--- config.mk ---
export PLATFORM = ihp-sg13g2
export DESIGN_NAME = coeff_frame_tx
export DESIGN_NICKNAME = d
export VERILOG_FILES = /design/src/rtl/coeff_frame_tx.sv
export SDC_FILE = /design/constraint.sdc
export NUM_CORES = 1
export LEC_CHECK = 0
export ABC_AREA = 0
export BUFFER_PORTS_ARGS = -buffer_cell sg13g2_buf_2
export CORE_UTILIZATION = 62
export CTS_BUF_LIST = sg13g2_buf_8
export DETAILED_ROUTE_END_ITERATION = 10
export PLACE_DENSITY = 0.89
export RECOVER_POWER = 50
export SYNTH_ARGS = -nofsm -noshare
export SYNTH_HDL_FRONTEND = slang
export SYNTH_SLANG_ARGS = --single-unit
--- constraint.sdc ---
create_clock -name clk -period 2.6 [get_ports clk]
set_input_delay 0.13 -clock clk [delete_from_list [all_inputs] [get_ports clk]]
set_output_delay 0.13 -clock clk [all_outputs]
set_load 0.02 [all_outputs]
--- src/rtl/coeff_frame_tx.sv ---
// rtl/coeff_frame_tx.sv - snapshots ADC values and biquad coefficients into a 42-byte sync-prefixed frame
// and streams it out MSB first over a valid/ready byte interface.
module coeff_frame_tx #(
  parameter logic [15:0] SYNC_WORD   = 16'hAA55,
  parameter int          FRAME_BYTES = 42
) (
  input  logic         clk,
  input  logic         reset_n,
  input  logic         start,
  input  logic [79:0]  adc_vals,
  input  logic [239:0] coeffs,
  output logic [7:0]   tx_byte,
  output logic         tx_valid,
  input  logic         tx_ready,
  output logic         busy,
  output logic         done
);

  localparam int         FW       = FRAME_BYTES * 8;
  localparam logic [5:0] LAST_IDX = 6'(FRAME_BYTES - 1);

  typedef enum logic {IDLE, SEND} state_t;

  state_t          state, state_n;
  logic [FW-1:0]   shift_reg, shift_n;
  logic [5:0]      byte_idx, idx_n;
  logic            done_n;

  always_comb begin
    state_n = state;
    shift_n = shift_reg;
    idx_n   = byte_idx;
    done_n  = 1'b0;
    case (state)
      IDLE: begin
        if (start) begin
          shift_n = {SYNC_WORD, adc_vals, coeffs};
          idx_n   = 6'd0;
          state_n = SEND;
        end
      end
      SEND: begin
        // tx_valid is always high in SEND, so tx_ready alone marks a handshake
        if (tx_ready) begin
          if (byte_idx == LAST_IDX) begin
            state_n = IDLE;
            done_n  = 1'b1;
          end else begin
            shift_n = shift_reg << 8;
            idx_n   = byte_idx + 6'd1;
          end
        end
      end
      default: state_n = IDLE;
    endcase
  end

  // Outputs are registered from the next-state values so they line up with the state they describe
  always_ff @(posedge clk or negedge reset_n) begin
    if (!reset_n) begin
      state     <= IDLE;
      shift_reg <= '0;
      byte_idx  <= 6'd0;
      done      <= 1'b0;
      tx_valid  <= 1'b0;
      busy      <= 1'b0;
      tx_byte   <= 8'h00;
    end else begin
      state     <= state_n;
      shift_reg <= shift_n;
      byte_idx  <= idx_n;
      done      <= done_n;
      tx_valid  <= (state_n == SEND);
      busy      <= (state_n == SEND);
      tx_byte   <= (state_n == SEND) ? shift_n[FW-1 -: 8] : 8'h00;
    end
  end

endmodule

==> results.md, run 1 <==
* Switching power at 2.60 mW
* Final antenna-violating net count at 0
* Setup slack after layout at 0.885 ns
* Fmax at 583 MHz
* Port bufs at 334
* Top FF cell, synth: dfrbpq_1
* Max-slew headroom at 0.856
* Final Hold Fails at 0
* Boundary Pins at 335
* Cts bufs inserted at 53
* Worst Hold Class: in -> reg
* Clk Latency, worst-skew pair at 0.29 ns
* Final Wtd Congestion at 0.583
* Pre-CTS setup slack at 0.894 ns
* Drt first pass iters at 5
* Critical path arrival at 1.88 ns
* Synth area leaders: dfrbpq_1 (53%), nand2_1 (15%), a21o_1 (12%)
* Final worst-path cycle share at 0.660
* Sequential share of power at 0.678
* Yosys reg bits at 352
* Fin nets at 2747
* N_diodes at 0
* Core box area at 51900 sq um
* Max-fanout violation count at 0
* Clk root buf: buf_8
* Worst setup path category: reg -> reg
* Die Wd at 265 microns
* Total design power at 14.3 mW
* # setup viols final at 0
* Slew of the pin with the lowest slew margin at 0.361 ns
* Status: finished clean
* Gate count of the mapped netlist at 1899
* Synth Cell Area at 32700 sq um
* Critical hold path startpoint: coeffs[1]
* CP Max Fanout at 8
* Initial antenna violation count at 0
* Maximum vdd drop at 0.00957 V
* Post-CTS setup buffer count at 0
* Drt drc at 0
* Tapcells at 0
* Int Power at 11.7 mW
* CTS clk-pin slew, worst paths at 0.03 ns
* Clock sinks at 352
* Count leader, synth: nand2_1
* Synth top area share at 0.527
* Min Tclk post-route at 1.71 ns
* Synth warn at 1
* Pin count of the biggest net entering global routing at 9
* Initial DRC count at 1160
* Synth Net Count at 2223
* Synth top cells by count: nand2_1 (657), dfrbpq_1 (352), o21ai_1 (336)
* Final worst clock skew at 0.0117 ns
* CTS tree: done
* FF-to-FF Start: state
* Pleak at 1200 nW
* Total GRT Usage at 0.123
* Worst Setup Start Kind: register
* Wirelength, routed at 67.4 mm
* H-tree levels at 3
* Die ar. at 70000 sq um
* Area Growth Syn to Fin at 11.3%
* Die height at 265 microns
* Avg WL per Cell at 27.8 microns
* Syn avg cell area at 17.2 sq um
* Pins over their slew limit at 0
* Hold WS at 0.0288 ns
* Via total after detailed routing at 15400
* TNS Setup at 0 ns
* Vias per cell at 6.35
* Vias in the first global route at 15700
* Rows at 60
* Grt ovf at 0
* Critical path required time at 2.77 ns
* Clock power frac at 0.204
* Power per standard cell area at 392 nW/um^2
* Total of max-cap violations at 0
* R2R Setup Slk at 0.89 ns
* Post-synthesis sequential area ratio at 0.527
* First-pass GRT wire length at 104 mm
* Starting Density at 0.630
* Yosys top cell by area: dfrbpq_1
* Ratio of cells with drive above 1 in the final layout at 0.162
* Largest buffer count on any clock path at 3
* CP Capture Type: register
* Max reg flops at 336
* RSZ-0062 raised after global routing: false
* Net Sw Frac at 0.182
* Gate power share at 0.118
* Critical Path Start: state
* DPL Wire Length at 54.7 mm
* Distinct cells, synth at 24
==> worst max-delay path, cell delays in order, from the launching register on <==
cell      delay, ns
dfrbpq_1       0.27
and2_1         0.20
buf_1          0.17
buf_1          0.15
buf_1          0.19
buf_1          0.16
buf_1          0.18
nand2_1        0.09
o21ai_1        0.10
a21o_1         0.09
==> kinds of logic (layout without fill, tap and decap cells) <==
logic type,Yosys count,count (layout),share of synthesized area
simple gates,710,710,0.161
buf+inv,165,691,0.0901
compound gates,671,671,0.221
flops,352,352,0.527
mux,1,1,0.000555
==> metal layers <==
layer	vias up	global-route usage	wire length (microns)
Metal1	7711	-	-
Metal2	7122	0.310	34800
Metal3	558	0.183	28400
Metal4	4	0.0116	4110
Metal5	-	0	10
==> final timing paths <==
check | cells after the start | end
max in group asynchronous | 5 | shift_reg[115]
min | 3 | shift_reg[1]
max reg2reg | 9 | shift_reg[159]
min in group asynchronous | 1 | shift_reg[46]
min reg2reg | 2 | shift_reg[332]
max | 9 | shift_reg[159]
==> metrics by stage <==
stage / instances / utilization / area (sq um)
finish: 2425 / 0.701 / 36400
global route: 2425 / 0.701 / 36400
CTS: 2424 / 0.701 / 36400
detailed placement: 2361 / 0.673 / 35000
global placement: 2361 / 0.673 / 35000
floorplan: 1899 / - / 32700
==> repair_timing <==
item	in CTS	in global routing
hold buffers	6	1
endpoints found under the hold margin	6	1
gates resized for setup	0	0
==> power groups by stage <==
| stage | clock network (mW) | logic, mW | registers [mW] |
|---|---|---|---|
| 5_1_grt | 3.11 | 1.86 | 9.77 |
| 6_report | 2.91 | 1.69 | 9.68 |
| 3_3_place_gp | 0 | 1.57 | 9.70 |
| 2_1_floorplan | 0 | 1.31 | 9.59 |
| 3_5_place_dp | 0 | 1.67 | 9.75 |
| 4_1_cts | 2.92 | 1.68 | 9.68 |
==> layout make-up <==
class                           instances  area [sq um]
Sequential cell                       352         17200
Fill cell                            2354         15500
Multi-Input combinational cell       1382         12500
Timing Repair Buffer                  630          5270
Clock buffer                           57          1340
Inverter                                4          21.8
==> layout by cell type (no fill, tap or decap), drive strengths merged <==
master	n
and4	2
o21ai	336
nand2	657
nand2b	2
a21oi	18
and2	6
mux2	1
a22oi	5
dlygate4sd3	7
a21o	312
nand3	19
dfrbpq	352
nor4	5
nor2b	2
nand4	2
buf	680
inv	4
nor2	15
No activity file was read; power rests on OpenSTA's default activity.
==> run 2, diff against run 1 <==
--- a/config.mk
+++ b/config.mk
@@ -5,12 +5,12 @@
 export SDC_FILE = /design/constraint.sdc
 export NUM_CORES = 1
 export LEC_CHECK = 0
-export ABC_AREA = 0
+export ABC_AREA = 1
 export BUFFER_PORTS_ARGS = -buffer_cell sg13g2_buf_2
-export CORE_UTILIZATION = 62
+export CORE_UTILIZATION = 57
 export CTS_BUF_LIST = sg13g2_buf_8
 export DETAILED_ROUTE_END_ITERATION = 10
-export PLACE_DENSITY = 0.89
+export PLACE_DENSITY = 0.83
 export RECOVER_POWER = 50
 export SYNTH_ARGS = -nofsm -noshare
 export SYNTH_HDL_FRONTEND = slang
==> constraint.sdc (replaced) <==
create_clock -name clk -period 1.7 [get_ports clk]
set_input_delay 0.085 -clock clk [delete_from_list [all_inputs] [get_ports clk]]
set_output_delay 0.085 -clock clk [all_outputs]
set_load 0.02 [all_outputs]
==> run 2 against run 1 <==
Effect of this change:
- sequential share of layout area down 4.0 points
- final cell count up 12%
- critical path depth down 2
- setup slack worse by 0.62 ns
- flip-flop and latch count unchanged
- register-to-register slack worse by 0.62 ns
- synthesized area down 4.6%
- sequential power up 40%
- hold slack worse by 0.0082 ns
- count of clock-buffer cells in the layout unchanged
- routed wire length up 22%
- critical endpoint is now shift_reg[82]
- largest cell class unchanged
- largest power group unchanged
- highest routed layer unchanged
==> results.md, run 2 <==
* Clock sinks at 352
* Most frequent cells in the layout: nand2_1 (663), nand3_1 (641), dfrbpq_1 (352), buf_2 (345), buf_1 (300)
* Worst Hold Class: in -> reg
* Switching power at 3.61 mW
* GR peak layer: Metal2
* Vias in the first global route at 17000
* Die height at 269 microns
* Yosys reg bits at 352
* Routing usage on Metal3 at 0.198
* DPL Wire Length at 54.4 mm
* Pins over their slew limit at 0
* Most common cell on crit path: buf_1
* Rows at 61
* Final worst-path cycle share at 0.844
* Worst setup path category: reg -> reg
* Wirelength, routed at 82.0 mm
* Vias per cell at 6.34
* Maximum vdd drop at 0.0275 V
* Power per standard cell area at 509 nW/um^2
* Routing usage on Metal4 at 0.0176
* Fmax at 697 MHz
* Die ar. at 72300 sq um
* Setup slack after layout at 0.265 ns
* Total of max-cap violations at 0
* Final worst clock skew at 0.0118 ns
* Initial DRC count at 1314
* Synth top cells by count: nand2_1 (662), nand3_1 (641), dfrbpq_1 (352)
* Grt ovf at 0
* Slowest cell delay on critical path at 0.23 ns
* Drt first pass iters at 5
* Pre-CTS setup slack at 0.353 ns
* Ratio of cells with drive above 1 in the final layout at 0.154
* Fin nets at 3043
* Avg WL per Cell at 30.1 microns
* Gate power share at 0.103
* # setup viols final at 0
* Final Wtd Congestion at 0.566
* Min Tclk post-route at 1.43 ns
* Clk Latency, worst-skew pair at 0.29 ns
* Post-synthesis sequential area ratio at 0.553
* Initial antenna violation count at 0
* Post-CTS setup buffer count at 0
* Gate count of the mapped netlist at 1888
* Clk root buf: buf_8
* Slew of the pin with the lowest slew margin at 0.298 ns
* H-tree levels at 3
* Total GRT Usage at 0.144
* Net Sw Frac at 0.179
* Core box area at 53800 sq um
* Pin count of the biggest net entering global routing at 9
* Final antenna-violating net count at 0
* Distinct cells, synth at 16
* Max-slew headroom at 0.881
* Final Hold Fails at 0
* Die Wd at 269 microns
* Worst Setup Start Kind: register
* Port bufs at 334
* Synth Net Count at 2212
* CP Capture Type: register
* Synth warn at 1
* CTS tree: done
* Critical path arrival at 1.60 ns
* TNS Setup at 0 ns
* Sequential share of power at 0.671
* Cell area after layout at 39800 sq um
* Placed cell areas at 34100 sq um
* Synth area leaders: dfrbpq_1 (55%), nand3_1 (19%), nand2_1 (15%)
* Critical path required time at 1.87 ns
* Most common cell after layout, fill and taps aside: nand2_1
* Pleak at 1220 nW
* Starting Density at 0.580
* CP max stage cell: dfrbpq_1
* Status: finished clean
* Boundary Pins at 335
* N_diodes at 0
* Tapcells at 0
* Area Growth Syn to Fin at 27.5%
* Via total after detailed routing at 17300
* Syn avg cell area at 16.5 sq um
* CTS clk-pin slew, worst paths at 0.03 ns
* Max reg flops at 336
* Synth top area share at 0.553
* Yosys top cell by area: dfrbpq_1
* CP cell instances: nor2_2 -> buf_2 -> buf_1 -> buf_1 -> buf_1 -> nand2_1 -> nand3_1
* First-pass GRT wire length at 123 mm
* RSZ-0062 raised after global routing: false
* Top FF cell, synth: dfrbpq_1
* GR Layer Usage Metal2 at 0.384
* Count leader, synth: nand2_1
* Largest buffer count on any clock path at 3
* Fill cell count at 2173
* Synth Cell Area at 31200 sq um
* Int Power at 16.6 mW
* CP Max Fanout at 8
* Drt drc at 0
* Cts bufs inserted at 53
* Clock power frac at 0.225
* Max-fanout violation count at 0
[run 2: timing repair]
| action | 4_1_cts | 5_1_grt |
|---|---|---|
| hold buffers | 262 | 8 |
| endpoints found under the setup margin | 0 | 0 |
| hold endpoints to repair | 262 | 8 |
| gates resized for setup | 0 | 0 |
[run 2: logic make-up after synthesis]
group / synth area share
and+or+nand+nor: 0.345
DFF: 0.553
buffers and inverters: 0.0923
AOI/OAI and AO/OA: 0.00931
[run 2: final timing paths]
| check | end | cells past startpoint | slack [ns] | start |
|---|---|---|---|---|
| max | shift_reg[82] | 7 | 0.27 | state |
| min | shift_reg[175] | 3 | 0.02 | coeffs[175] |
| max reg2reg | shift_reg[82] | 7 | 0.27 | state |
| min reg2reg | shift_reg[328] | 2 | 0.30 | shift_reg[328] |
| max in group asynchronous | shift_reg[191] | 5 | 0.57 | reset_n |
| min in group asynchronous | shift_reg[16] | 2 | 0.37 | reset_n |
[run 2: layout make-up]
| class | count | area (sq um) | share of cell area |
|---|---|---|---|
| repair buffers | 925 | 9920 | 0.249 |
| flip-flops and latches | 352 | 17200 | 0.434 |
| inverters | 35 | 201 | 0.00507 |
| clock buffers | 57 | 1340 | 0.0338 |
| multi-input cells | 1352 | 11100 | 0.278 |
[run 2: power groups by stage]
| stage | combinational, mW | sequential [mW] | clock, mW |
|---|---|---|---|
| finish | 2.09 | 13.6 | 4.56 |
| global route | 2.29 | 13.7 | 4.84 |
| CTS | 2.01 | 13.6 | 4.51 |
| detailed placement | 1.63 | 13.7 | 0 |
| global placement | 1.55 | 13.6 | 0 |
| floorplan | 1.03 | 13.5 | 0 |
[run 2: per-layer routing]
| metal | share of wire | up-vias | routed length (microns) |
|---|---|---|---|
| Metal5 | 0.00049 | - | 40 |
| Metal4 | 0.085 | 15 | 6940 |
| Metal3 | 0.39 | 870 | 31800 |
| Metal2 | 0.53 | 8118 | 43200 |
| Metal1 | - | 8258 | - |
[run 2: critical path: cells and delay by family (launching register included)]
| family | cells | cell delay [ns] |
|---|---|---|
| AND/OR/NAND/NOR | 3 | 0.33 |
| buffers and inverters | 4 | 0.76 |
| flip-flops | 1 | 0.23 |
[run 2: through the flow]
stage / hold slack (ns) / total power, mW / util / instances
2_1_floorplan: 0.182 / 14.6 / - / 1888
3_3_place_gp: 0.257 / 15.2 / 0.634 / 2392
3_5_place_dp: 0.259 / 15.3 / 0.634 / 2394
4_1_cts: 0.000116 / 20.1 / 0.738 / 2713
5_1_grt: 0.0000656 / 20.8 / 0.739 / 2721
6_report: 0.0206 / 20.2 / 0.739 / 2721
